--- config.mk ---
export PLATFORM = ihp-sg13g2
export DESIGN_NAME = dense_layer_argmax_fsm_flat
export DESIGN_NICKNAME = d
export VERILOG_FILES = /design/src/rtl/dense_layer_argmax_fsm_if.sv /design/src/rtl/dense_layer_argmax_fsm.sv /design/src/flat_wrapper.sv
export SDC_FILE = /design/constraint.sdc
export NUM_CORES = 1
export LEC_CHECK = 0
export BUFFER_PORTS_ARGS = -buffer_cell sg13g2_buf_4
export CORE_UTILIZATION = 45
export DETAILED_ROUTE_END_ITERATION = 10
export PLACE_DENSITY = 0.66
export SYNTH_ARGS = -nofsm -noshare
export SYNTH_HDL_FRONTEND = slang
export SYNTH_SLANG_ARGS = --single-unit
--- constraint.sdc ---
create_clock -name clk -period 6.4 [get_ports clk]
set_input_delay 1.28 -clock clk [delete_from_list [all_inputs] [get_ports clk]]
set_output_delay 1.28 -clock clk [all_outputs]
set_load 0.02 [all_outputs]
--- src/rtl/dense_layer_argmax_fsm_if.sv ---
// Start/busy handshake, parameter-memory port and result stream of dense_layer_argmax_fsm.
interface dense_layer_argmax_fsm_if #(
  parameter int N_IN       = 16,
  parameter int IN_W       = 26,
  parameter int W_W        = 8,
  parameter int ACC_W      = 46,
  parameter int ADDR_WIDTH = 14,
  parameter int CLS_W      = 4
);
  logic                   start;
  logic                   busy;
  logic [N_IN*IN_W-1:0]   in_data;
  logic [ADDR_WIDTH-1:0]  mem_addr;
  logic [W_W-1:0]         mem_data;
  logic                   out_valid;
  logic [CLS_W-1:0]       out_idx;
  logic [ACC_W-1:0]       out_data;
  logic [CLS_W-1:0]       final_class;
  logic                   done;

  modport master (
    output start, in_data, mem_data,
    input  busy, mem_addr, out_valid, out_idx, out_data, final_class, done
  );
  modport slave (
    input  start, in_data, mem_data,
    output busy, mem_addr, out_valid, out_idx, out_data, final_class, done
  );
endinterface

--- src/rtl/dense_layer_argmax_fsm.sv ---
// Fully-connected layer with ReLU result stream and argmax class output.
// Optional ACC_SAT_EN: saturating accumulation instead of modulo-2^ACC_W wrap.
module dense_layer_argmax_fsm #(
  parameter int N_IN         = 16,
  parameter int N_OUT        = 10,
  parameter int IN_W         = 26,
  parameter int W_W          = 8,
  parameter int WEIGHT_SHIFT = 7,
  parameter int BIAS_SHIFT   = 20,
  parameter int ACC_W        = 46,
  parameter int ADDR_WIDTH   = 14,
  parameter int BIAS_BASE    = 13344,
  parameter int WEIGHT_BASE  = 13354,
  parameter int MEM_LAT      = 2,
  parameter int CLS_W        = $clog2(N_OUT)
) (
  input  logic clk,
  input  logic rst,
  dense_layer_argmax_fsm_if.slave io
);
  localparam int FW   = $clog2(N_IN + 1);
  localparam int WC_W = (MEM_LAT > 0) ? $clog2(MEM_LAT + 1) : 1;
  localparam int WSW  = W_W + WEIGHT_SHIFT;
  localparam int PW   = IN_W + WSW;

  typedef enum logic [2:0] {S_IDLE, S_ADDR, S_WAIT, S_MAC, S_EMIT, S_FINISH} state_t;

  state_t                      state_q;
  logic [CLS_W-1:0]            n_q, max_idx_q, out_idx_q, final_class_q;
  logic [FW-1:0]               f_q;
  logic [WC_W-1:0]             wait_q;
  logic [N_IN-1:0][IN_W-1:0]   in_q;
  logic signed [ACC_W-1:0]     acc_q;
  logic [ACC_W-1:0]            max_q, out_data_q;
  logic [ADDR_WIDTH-1:0]       mem_addr_q;
  logic                        busy_q, done_q, out_valid_q;

  logic signed [IN_W-1:0]      in_sel;
  logic signed [WSW-1:0]       w_sh;
  logic signed [PW-1:0]        prod;
  logic signed [ACC_W-1:0]     bias_ext, acc_d;
  logic [ACC_W-1:0]            relu;
  logic [ADDR_WIDTH-1:0]       addr_d;

  always_comb begin
    in_sel = '0;
    for (int j = 0; j < N_IN; j++)
      if (int'(f_q) == j + 1) in_sel = in_q[j];
  end

  assign w_sh     = WSW'($signed(io.mem_data)) <<< WEIGHT_SHIFT;
  assign prod     = PW'(in_sel) * PW'(w_sh);
  assign bias_ext = ACC_W'($signed(io.mem_data)) <<< BIAS_SHIFT;
  assign relu     = acc_q[ACC_W-1] ? '0 : acc_q;
  assign addr_d   = (f_q == '0) ? ADDR_WIDTH'(BIAS_BASE + int'(n_q))
                                : ADDR_WIDTH'(WEIGHT_BASE + int'(n_q) * N_IN + int'(f_q) - 1);

`ifdef ACC_SAT_EN
  // One guard bit above the wider of accumulator and product, so the clamp decision is exact.
  localparam int SW = ((ACC_W > PW) ? ACC_W : PW) + 1;
  logic signed [SW-1:0] sum;
  always_comb begin
    sum = SW'(acc_q) + SW'(prod);
    if (sum[SW-1:ACC_W-1] == '0 || sum[SW-1:ACC_W-1] == '1)
      acc_d = sum[ACC_W-1:0];
    else if (sum[SW-1])
      acc_d = {1'b1, {(ACC_W-1){1'b0}}};
    else
      acc_d = {1'b0, {(ACC_W-1){1'b1}}};
  end
`else
  always_comb begin
    acc_d = acc_q + ACC_W'(prod);
  end
`endif

  always_ff @(posedge clk) begin
    if (rst) begin
      state_q       <= S_IDLE;
      n_q           <= '0;
      f_q           <= '0;
      wait_q        <= '0;
      acc_q         <= '0;
      max_q         <= '0;
      max_idx_q     <= '0;
      busy_q        <= 1'b0;
      done_q        <= 1'b0;
      out_valid_q   <= 1'b0;
      out_idx_q     <= '0;
      out_data_q    <= '0;
      final_class_q <= '0;
      mem_addr_q    <= '0;
    end else begin
      done_q      <= 1'b0;
      out_valid_q <= 1'b0;
      case (state_q)
        S_IDLE: if (io.start) begin
          in_q      <= io.in_data;
          n_q       <= '0;
          f_q       <= '0;
          max_q     <= '0;
          max_idx_q <= '0;
          busy_q    <= 1'b1;
          state_q   <= S_ADDR;
        end
        S_ADDR: begin
          mem_addr_q <= addr_d;
          wait_q     <= '0;
          state_q    <= (MEM_LAT == 0) ? S_MAC : S_WAIT;
        end
        S_WAIT: begin
          if (wait_q == WC_W'(MEM_LAT - 1)) state_q <= S_MAC;
          else wait_q <= wait_q + WC_W'(1);
        end
        S_MAC: begin
          acc_q <= (f_q == '0) ? bias_ext : acc_d;
          if (int'(f_q) == N_IN) state_q <= S_EMIT;
          else begin
            f_q     <= f_q + FW'(1);
            state_q <= S_ADDR;
          end
        end
        S_EMIT: begin
          out_valid_q <= 1'b1;
          out_idx_q   <= n_q;
          out_data_q  <= relu;
          // strict compare keeps the lowest index on ties
          if (relu > max_q) begin
            max_q     <= relu;
            max_idx_q <= n_q;
          end
          f_q <= '0;
          if (int'(n_q) == N_OUT - 1) state_q <= S_FINISH;
          else begin
            n_q     <= n_q + CLS_W'(1);
            state_q <= S_ADDR;
          end
        end
        S_FINISH: begin
          final_class_q <= max_idx_q;
          done_q        <= 1'b1;
          busy_q        <= 1'b0;
          state_q       <= S_IDLE;
        end
        default: state_q <= S_IDLE;
      endcase
    end
  end

  assign io.busy        = busy_q;
  assign io.done        = done_q;
  assign io.mem_addr    = mem_addr_q;
  assign io.out_valid   = out_valid_q;
  assign io.out_idx     = out_idx_q;
  assign io.out_data    = out_data_q;
  assign io.final_class = final_class_q;
endmodule

--- src/flat_wrapper.sv ---
// flat-port wrapper written by rule: the top's interface ports become plain ports
module dense_layer_argmax_fsm_flat 
#(
  parameter int N_IN         = 16,
  parameter int N_OUT        = 10,
  parameter int IN_W         = 26,
  parameter int W_W          = 8,
  parameter int WEIGHT_SHIFT = 7,
  parameter int BIAS_SHIFT   = 20,
  parameter int ACC_W        = 46,
  parameter int ADDR_WIDTH   = 14,
  parameter int BIAS_BASE    = 13344,
  parameter int WEIGHT_BASE  = 13354,
  parameter int MEM_LAT      = 2,
  parameter int CLS_W        = $clog2(N_OUT)
)
  (clk, rst, io_start, io_in_data, io_mem_data, io_busy, io_mem_addr, io_out_valid, io_out_idx, io_out_data, io_final_class, io_done);
  dense_layer_argmax_fsm_if #(.N_IN(N_IN), .IN_W(IN_W), .W_W(W_W), .ACC_W(ACC_W), .ADDR_WIDTH(ADDR_WIDTH), .CLS_W(CLS_W)) io_i ();
  input  logic clk;
  input  logic rst;
  input wire logic [$bits(io_i.start)-1:0] io_start;
  input wire logic [$bits(io_i.in_data)-1:0] io_in_data;
  input wire logic [$bits(io_i.mem_data)-1:0] io_mem_data;
  output wire logic [$bits(io_i.busy)-1:0] io_busy;
  output wire logic [$bits(io_i.mem_addr)-1:0] io_mem_addr;
  output wire logic [$bits(io_i.out_valid)-1:0] io_out_valid;
  output wire logic [$bits(io_i.out_idx)-1:0] io_out_idx;
  output wire logic [$bits(io_i.out_data)-1:0] io_out_data;
  output wire logic [$bits(io_i.final_class)-1:0] io_final_class;
  output wire logic [$bits(io_i.done)-1:0] io_done;
  assign io_i.start = io_start;
  assign io_i.in_data = io_in_data;
  assign io_i.mem_data = io_mem_data;
  assign io_busy = io_i.busy;
  assign io_mem_addr = io_i.mem_addr;
  assign io_out_valid = io_i.out_valid;
  assign io_out_idx = io_i.out_idx;
  assign io_out_data = io_i.out_data;
  assign io_final_class = io_i.final_class;
  assign io_done = io_i.done;
  dense_layer_argmax_fsm #(.N_IN(N_IN), .N_OUT(N_OUT), .IN_W(IN_W), .W_W(W_W), .WEIGHT_SHIFT(WEIGHT_SHIFT), .BIAS_SHIFT(BIAS_SHIFT), .ACC_W(ACC_W), .ADDR_WIDTH(ADDR_WIDTH), .BIAS_BASE(BIAS_BASE), .WEIGHT_BASE(WEIGHT_BASE), .MEM_LAT(MEM_LAT), .CLS_W(CLS_W)) u_core (.clk(clk), .rst(rst), .io(io_i));
endmodule
==> results of run 1 <==
==> routing by layer <==
layer	wire length (um)	share of wire (%)	global-route usage (%)
Metal4	9275	4.9	0.4526
Metal5	209	0.11	0.03934
Metal2	94510	50	29.81
Metal3	85910	45	20.90
==> per-stage QoR <==
step / power [uW] / cell area, um2
global placement: 7976 / 86670
floorplan: 7396 / 76650
detailed placement: 8028 / 86670
CTS: 11350 / 91560
finish: 11380 / 92300
global route: 11750 / 92300
==> cell usage after synthesis (all sizes together), types with 56 or more instances <==
cell    count  area, um2
mux2      470       8528
nor3      101      967.1
buf       524       5129
nand3     151       1370
nand4     181       1970
and2      120       1090
a21o       67      852.8
a22oi     182       1974
or2        66      600.6
o21ai     352       3193
xor2       74       1074
a21oi     263       2424
and3       56      711.2
nor2      350       2558
inv       138      782.0
xnor2     258       3745
nand2b     98      889.1
dfrbpq    572      28020
a221oi     86       1248
nand2     366       2656
==> cells by family (layout without fill, tap and decap cells) <==
kind of cell	count (synthesis)	after routing	synth area share (%)
xor+xnor	332	332	6.648
compound gates	950	950	13.37
mux	473	473	11.92
other cells	2	575	0.02003
buf+inv	662	1802	8.155
flops	572	572	38.66
simple gates	1693	1693	21.22
==> where the power goes <==
part	internal, uW	switching, uW
Sequential	5960	348
Combinational	963	766
Clock	2200	1130
==> how the worst max path moves through the flow <==
stage	startpoint	to	slack (ns)	cells past startpoint
3_5_place_dp	io_mem_data[1]	u_core.acc_q[40]	-0.32	42
3_3_place_gp	io_mem_data[0]	u_core.acc_q[43]	-0.20	41
6_report	io_mem_data[1]	u_core.acc_q[40]	-0.04	43
4_1_cts	u_core.f_q[1]	u_core.acc_q[40]	0.002	48
2_1_floorplan	io_mem_data[4]	u_core.acc_q[40]	0.04	45
5_1_grt	u_core.f_q[4]	u_core.acc_q[41]	-0.53	50
==> timing repair <==
action                     in CTS  in global routing
gates cloned                    0                  0
hold endpoints to repair        0                  0
setup buffers                  40                 55
setup endpoints to repair       7                 12
resized for setup              38                 67
pin swaps                      39                123
==> placed cells by master (no fill, tap or decap), types with 5 or more instances in the layout <==
cell,synthesis,layout
nor3_2,7,17
o21ai_1,352,352
nor2_2,5,15
a21o_1,66,66
dfrbpq_1,572,568
nor4_1,36,30
nor2b_1,41,38
a221oi_1,86,86
nand3_1,151,151
nor2_1,345,335
nand2_2,0,5
xor2_1,74,74
a21oi_2,7,18
buf_16,3,99
nand2_1,366,361
and3_1,49,48
and2_1,119,116
or2_1,65,63
a22oi_1,182,182
buf_2,76,106
nand4_1,181,181
buf_4,67,524
mux2_1,470,470
nand3b_1,23,23
or4_1,10,10
nor4_2,9,15
tiehi,1,572
buf_8,36,40
or3_1,33,33
nor3_1,94,84
inv_1,136,135
and4_1,51,51
nand2b_1,98,97
xnor2_1,258,258
and3_2,7,8
buf_1,342,893
a21oi_1,256,245
==> layout make-up <==
type	instances	area, um2
fill	8603	66770
multi-input combinational	3448	38820
sequential	572	28030
timing repair buffer	1565	16080
clock buffer	97	4400
tie	575	4173
inverter	138	783.8
clock inverter	2	14.52
==> flip-flops by register name (all words and copies together), names as in the netlist, 5 cells and up <==
name                count
u_core.f_q              5
u_core.io.out_data     39
u_core.max_q           39
u_core.in_q           416
u_core.acc_q           39
u_core.io.mem_addr     10
==> critical path: cells and delay by family <==
family | cells | cell delay [ns]
AND/OR/NAND/NOR | 15 | 1.97
XOR/XNOR | 2 | 0.27
AO/OA/AOI/OAI | 17 | 2.15
multiplexers | 1 | 0.19
buffers and inverters | 8 | 0.78
==> flow_summary.toml, run 1 <==
[synthesis]
ys_types = 44
ys_seq_area_share_pct = 38.66
ys.flop_type = "dfrbpq_1"
ys_seq_elements = 572
synth.avg_cell_area_um2 = 15.48
yosysWarnings = 1
netlist_instances = 4684
netlist_area_um2 = 72490

[setup_path]
r2r_cells = 46
regToRegStartpoint = "u_core.f_q[2]"
regToRegSetupSlack_ns = -0.03
cp-start-kind = "primary input"
slowest_stage = "or4_1"
arrival_ns = 6.64
cp_max_fo = 5
max_stage_delay_ns = 0.30
required_ns = 6.60
critPathCaptureType = "register"
r2r-end = "u_core.acc_q[40]"
critical_path_class = "primary input to register"

[pwr]
vdd_ir_drop_max_v = 0.002707
p_leak_uw = 4.772
powerDensity_nw_per_um2 = 123.3

[timing]
worst_pin_slew_ns = 0.9485
finalWorstSetupSlack_ns = -0.04284
hold_ws_ns = 0.2762
skew_ns = 0.01271
drv_fanout = 1
period_needed_ns = 6.443
fin_setup_tns_ns = -0.1271
drv_slew = 0
finalSetupViolCount = 4
rsz0062_at_grt = "yes"
slew_headroom_pct = 62.17
period_share_pct = 100.7
fmax_mhz = 155.2
finalHoldViolCount = 0

[global_routing]
antenna_found_initial = 0
grt-ovfl-total = 0
grt_pass1_wl_um = 280000
grt_usage_pct = 12.61
grt_start_max_net_pins = 17
grt_pass1_vias = 38111

[outcome]
outcome = "finished with violations"
violations = "fanout limit, setup timing"

[clock_network]
h-tree-depth = 4
cts_tree = "built"
root_buffer = "buf_16"
clk_latency_ns = 0.35
ctsLongestPathBuffers = 3
clkTransAtPathRegs_ns = 0.03
cts_buffers = 89
numClockSinks = 572
postCtsHoldBufs = 0

[cells_and_area]
antennaDiodeCount = 0
syn_to_final_growth_pct = 27.33
utilization_pct = 58.02
nNetsFinal = 6816
drive_above_1_share_pct = 13.58
fin_cells = 6397

[drt]
drt_pre_antenna_iters = 7
drt-total-wl_um = 189900
drc = 0
num_vias = 38303
wire_per_inst_um = 29.69
first_iter_violations = 2643
vias_per_cell = 5.988
ant_nets = 0

[die]
die_area_um2 = 190400
num_rows = 105
tap_cells = 0
initial_utilization_pct = 45.57
dieHeight_um = 436.4
core_um2 = 159100
io_pins = 498
die_width_um = 436.4

[run]
cap_violations = 0

[min_path]
hold_path.class = "register to register"
holdPathStages = 2
hold_path.startpoint = "u_core.max_q[6]"
min_to = "u_core.max_q[6]"

[place]
place_ws_ns = -0.3191
io_buffers = 494
dpl.cell_count = 6205
hpwlAfterDp_um = 157800
place.gp.congestion = 0.6228
Note: power is estimated with default switching activity, not from simulation.
==> inputs of run 2 (changes only) <==
--- a/config.mk
+++ b/config.mk
@@ -5,10 +5,11 @@
 export SDC_FILE = /design/constraint.sdc
 export NUM_CORES = 1
 export LEC_CHECK = 0
+export ABC_AREA = 1
 export BUFFER_PORTS_ARGS = -buffer_cell sg13g2_buf_4
 export CORE_UTILIZATION = 45
 export DETAILED_ROUTE_END_ITERATION = 10
-export PLACE_DENSITY = 0.66
+export PLACE_DENSITY = 0.67
 export SYNTH_ARGS = -nofsm -noshare
 export SYNTH_HDL_FRONTEND = slang
 export SYNTH_SLANG_ARGS = --single-unit
==> flow_summary.toml, run 2 <==
[timing]
skew_ns = 0.03863
finalHoldViolCount = 0
drv_fanout = 1
slew_headroom_pct = 75.11
fmax_mhz = 169.3
drv_slew = 0
fin_setup_tns_ns = 0
finalSetupViolCount = 0
worst_pin_slew_ns = 0.6241
period_share_pct = 92.27
hold_ws_ns = 0.2798
period_needed_ns = 5.905

[pwr]
combPwrFrac_pct = 35.5
swShare_pct = 29.14
p_clk_share_pct = 20.6
p_int_uw = 11490
netSwitchingPower_uw = 4729
vdd_ir_drop_max_v = 0.01062
powerDensity_nw_per_um2 = 197.0
power_uw = 16230
p_leak_uw = 4.539
p_seq_share_pct = 43.9

[clock_network]
clk_latency_ns = 0.36
h-tree-depth = 4
numClockSinks = 572
root_buffer = "buf_16"
cts_buffers = 89
ctsLongestPathBuffers = 3
cts_tree = "built"
clkTransAtPathRegs_ns = 0.03

[synthesis]
synth_top_area_cell = "dfrbpq_1"
synth.avg_cell_area_um2 = 14.88
synthTopCellsByCount = "nand2_1 (575), dfrbpq_1 (572), nor2_1 (542), inv_1 (386), a21oi_1 (374)"
synth_mux_area_share_pct = 8.030
netlist_area_um2 = 66660
synth_compound_gate_area_share_pct = 11.42
ys_types = 40
yosysMostFrequentCell = "nand2_1"
ys_top_cells_by_area = "dfrbpq_1 (42%), mux2_1 (8.0%), nand2_1 (6.3%)"
synth_xor_area_share_pct = 7.666
ys_seq_elements = 572
ys.flop_type = "dfrbpq_1"
synth_top_area_share_pct = 42.04
netlist_instances = 4480
ys_seq_area_share_pct = 42.04
synth_comb_area_leader = "simple AND/OR/NAND/NOR gates"
yosysWarnings = 1
yosys.area_share.simple_pct = 22.65

[drt]
drt_pre_antenna_iters = 5
ant_nets = 0
drt-total-wl_um = 163400
wire_per_inst_um = 28.45
wl_metal3_um = 77650
metal2_length_um = 80110
drc = 0
num_vias = 32085
first_iter_violations = 1773
vias_per_cell = 5.587
dr_wl_metal4_um = 5576

[global_routing]
grtUsagemetal3_pct = 20.21
grt_pass1_wl_um = 237200
use_metal2_pct = 26.73
top_usage_layer = "Metal2"
grt_usage_pct = 11.69
antenna_found_initial = 0
grt_use_metal4_pct = 0.3775
grt-ovfl-total = 0
grt_start_max_net_pins = 17
grt_pass1_vias = 32229

[cells_and_area]
drive_above_1_share_pct = 15.06
regMostFlops = "u_core.in_q"
antennaDiodeCount = 0
utilization_pct = 56.12
layout_common_cells = "tiehi (572), nand2_1 (571), dfrbpq_1 (568), nor2_1 (531), buf_4 (505)"
final_common_cell = "tiehi"
nNetsFinal = 6162
largest_reg_flops = 416
syn_to_final_growth_pct = 23.57

[setup_path]
cp_max_fo = 8
cpMostUsedCell = "nand3_1"
slowest_stage = "nand4_1"
max_stage_delay_ns = 0.30
critPathCaptureType = "register"
arrival_ns = 6.11
cp-start-kind = "register"
critical_path_class = "register to register"
required_ns = 6.60

[outcome]
outcome = "finished with violations"
violations = "fanout limit"

[place]
io_buffers = 494
place.gp.congestion = 0.6040
hpwlAfterDp_um = 134600

[die]
dieHeight_um = 419.9
core_um2 = 146800
die_width_um = 419.9
initial_utilization_pct = 45.41
io_pins = 498
tap_cells = 0
die_area_um2 = 176300
num_rows = 101

[min_path]
hold_path.class = "register to register"

[run]
cap_violations = 0
run 2: cell types whose count changed after synthesis, moves of 86 or more:
cell     before  now
a21oi_1     256  374
a22oi_1     182   96
buf_1       342  189
inv_1       136  386
mux2_1      470  295
nand2_1     366  575
nand2_2       0  113
nand4_1     181   37
nor2_1      345  542
o21ai_1     352  175
xnor2_1     258  128
xor2_1       74  224
run 2: logic make-up (layout without fill, tap and decap cells):
kind of cell	Yosys count	in the layout
xor+xnor	352	352
simple gates	1825	1825
flops	572	572
compound gates	766	766
mux	295	295
other cells	2	575
buf+inv	668	1358
run 2: area by class of cell:
class	instances	area, um2
clock buffer	98	4424
clock inverter	1	5.443
sequential	572	28030
inverter	407	2346
fill	8195	64420
timing repair buffer	852	10120
multi-input combinational	3238	33280
tie	575	4173
run 2: what timing repair did:
action                                  in CTS  in global routing
hold endpoints to repair                     0                  0
hold buffers                                 0                  0
endpoints found under the setup margin       2                 10
pin swaps                                    0                 54
setup buffers                                0                102
gates resized for setup                      1                 40
run 2: through the flow:
step	worst slack, ns	instance area (um2)	instances
floorplan	0.8644	70820	5053
global placement	0.07537	76780	5544
detailed placement	-0.01745	76780	5544
CTS	0.1568	81220	5643
global route	-0.1233	82370	5743
finish	0.4946	82370	5743
run 2: critical path: cells and delay by family, from the launching register on:
family,cells,cell delay [ns]
buf+inv,7,0.82
flops,1,0.23
simple gates,36,3.15
compound gates,2,0.20
xor+xnor,9,1.36
run 2: power groups by stage:
stage	logic (uW)	registers (uW)	clock network, uW
floorplan	4740	6960	0
global placement	5490	7130	0
detailed placement	5600	7160	0
CTS	5620	7130	3350
global route	6380	7230	3490
finish	5760	7130	3340
run 2: path summary, 6_finish.rpt:
kind | from | to | slack [ns] | cells after the start
worst min register to register | u_core.wait_q[1] | u_core.wait_q[1] | 0.28 | 2
worst min-delay path | u_core.wait_q[1] | u_core.wait_q[1] | 0.28 | 2
worst max-delay path | u_core.f_q[0] | u_core.acc_q[45] | 0.49 | 54
worst max register to register | u_core.f_q[0] | u_core.acc_q[45] | 0.49 | 54
run 2: per-layer routing:
layer | up-vias | share of wire, %
Metal1 | 17012 | -
Metal2 | 14390 | 49
Metal4 | 6 | 3.4
Metal5 | - | 0.039
Metal3 | 677 | 48
==> inputs of run 3 (changes only) <==
--- a/config.mk
+++ b/config.mk
@@ -7,9 +7,10 @@
 export LEC_CHECK = 0
 export ABC_AREA = 1
 export BUFFER_PORTS_ARGS = -buffer_cell sg13g2_buf_4
-export CORE_UTILIZATION = 45
+export CORE_MARGIN = 20
+export CORE_UTILIZATION = 40
 export DETAILED_ROUTE_END_ITERATION = 10
-export PLACE_DENSITY = 0.67
+export PLACE_DENSITY = 0.6
 export SYNTH_ARGS = -nofsm -noshare
 export SYNTH_HDL_FRONTEND = slang
 export SYNTH_SLANG_ARGS = --single-unit
==> flow_summary.toml, run 3 (synthesis results as in run 2) <==
[setup_path]
cp-start-kind = "register"
regToRegSetupSlack_ns = 0.47
required_ns = 6.61
max_stage_delay_ns = 0.35
r2r_cells = 47
critical_path_buf_inv_count = 3
critPathTopFamily = "simple AND/OR/NAND/NOR gates"
cpMostUsedCell = "nand3_1"
critical_path_class = "register to register"
cp_max_fo = 8
r2r-end = "u_core.acc_q[45]"
startpoint = "u_core.f_q[0]"
arrival_ns = 6.14
critPathCaptureType = "register"
slowest_stage = "nand4_1"
regToRegStartpoint = "u_core.f_q[0]"

[timing]
fmax_mhz = 168.5
drv_slew = 0
period_share_pct = 92.72
worst_pin_slew_ns = 0.9549
skew_ns = 0.02318
finalSetupViolCount = 0
drv_fanout = 1
period_needed_ns = 5.934
slew_headroom_pct = 61.92
finalHoldViolCount = 0
fin_setup_tns_ns = 0

[clock_network]
ctsLongestPathBuffers = 3
h-tree-depth = 4
cts_buffers = 89
postCtsHoldBufs = 0
clk_latency_ns = 0.35
numClockSinks = 572
clkTransAtPathRegs_ns = 0.03
cts_tree = "built"
root_buffer = "buf_16"

[drt]
wl_metal3_um = 81770
first_iter_violations = 1622
wire_per_inst_um = 29.45
metal2_length_um = 82320
num_vias = 31667
vias_per_cell = 5.525
drt-total-wl_um = 168800
ant_nets = 0
drt_pre_antenna_iters = 5
dr_wl_metal4_um = 4666
drc = 0

[run]
cap_violations = 0

[cells_and_area]
nNetsFinal = 6152
antennaDiodeCount = 0
layout_common_cells = "nand2_1 (572), tiehi (572), dfrbpq_1 (567), nor2_1 (536), buf_4 (504)"
drive_above_1_share_pct = 15.00
syn_to_final_growth_pct = 23.33
nFillCells = 9768
regMostFlops = "u_core.in_q"
largest_reg_flops = 416
finalInstanceArea_um2 = 82210

[global_routing]
grt-ovfl-total = 0
grt_pass1_vias = 32771
antenna_found_initial = 0
grt_pass1_wl_um = 244500
grt_usage_pct = 10.65
grt_start_max_net_pins = 17

[pwr]
vdd_ir_drop_max_v = 0.006599
p_leak_uw = 5.661
powerDensity_nw_per_um2 = 196.9

[min_path]
hold_path.class = "register to register"
hold_path.startpoint = "u_core.wait_q[1]"
min_to = "u_core.wait_q[1]"
holdPathStages = 2

[die]
tap_cells = 0
die_area_um2 = 200900
core_um2 = 165000
num_rows = 107
dieHeight_um = 448.2
initial_utilization_pct = 40.39
die_width_um = 448.2
io_pins = 498

[place]
place.gp.congestion = 0.6131
io_buffers = 494
placed_area_um2 = 76810
hpwlAfterDp_um = 140000

[outcome]
outcome = "finished with violations"
violations = "fanout limit"
run 3: cell count changes in the layout (fill, tap and decap cells not counted), sizes merged:
| cell | change |
|---|---|
| buf | -11 |
run 3: routing by layer:
layer | global-route usage [%] | part of all wire [%] | vias to the layer above
Metal1 | - | - | 16964
Metal3 | 19.02 | 48 | 556
Metal5 | 0 | 0.028 | -
Metal2 | 23.74 | 49 | 14139
Metal4 | 0.2331 | 2.8 | 8
run 3: worst max path at each step:
stage,endpoint,slack (ns),cells after the start
after floorplan,u_core.acc_q[45],0.86,54
after global placement,u_core.acc_q[45],0.31,52
after detailed placement,u_core.acc_q[45],0.21,59
after CTS,u_core.acc_q[45],0.19,51
after global routing,u_core.acc_q[45],-0.1,69
final,u_core.acc_q[45],0.47,47
run 3: per-stage QoR:
step / setup slack (ns) / util, % / power (uW) / std cells / hold slack [ns]
final: 0.4662 / 49.82 / 16180 / 5732 / 0.2760
after global routing: -0.09797 / 49.82 / 17100 / 5732 / 0.2959
after CTS: 0.1908 / 49.22 / 16120 / 5646 / 0.2784
after detailed placement: 0.2100 / 46.55 / 12770 / 5548 / 0.2700
after global placement: 0.3114 / 46.55 / 12680 / 5548 / 0.2678
after floorplan: 0.8644 / - / 11700 / 5053 / 0.2557
run 3: repair_timing:
action                     4_1_cts  5_1_grt
setup endpoints to repair        0        8
gates resized for setup          0       41
setup buffers                    0       86
run 3: worst min-delay path: cells and delay by family (launching register included):
kind | cells | cell delay, ns
DFF | 1 | 0.17
AOI/OAI and AO/OA | 1 | 0.03
and+or+nand+nor | 1 | 0.04
run 3: cell type report:
type	count	area (um2)	area share, %
clock buffers	97	4400	5.352
clock inverters	1	10.89	0.01324
inverters	407	2348	2.856
multi-input cells	3238	33240	40.43
flip-flops and latches	572	28030	34.10
tie cells	575	4173	5.076
repair buffers	842	10010	12.18
run 3: power by group:
group | internal, uW | total, uW | switching (uW)
clock network | 2200 | 3340 | 1130
registers | 6640 | 7130 | 493
logic | 2630 | 5710 | 3080
total | 11500 | 16200 | 4710
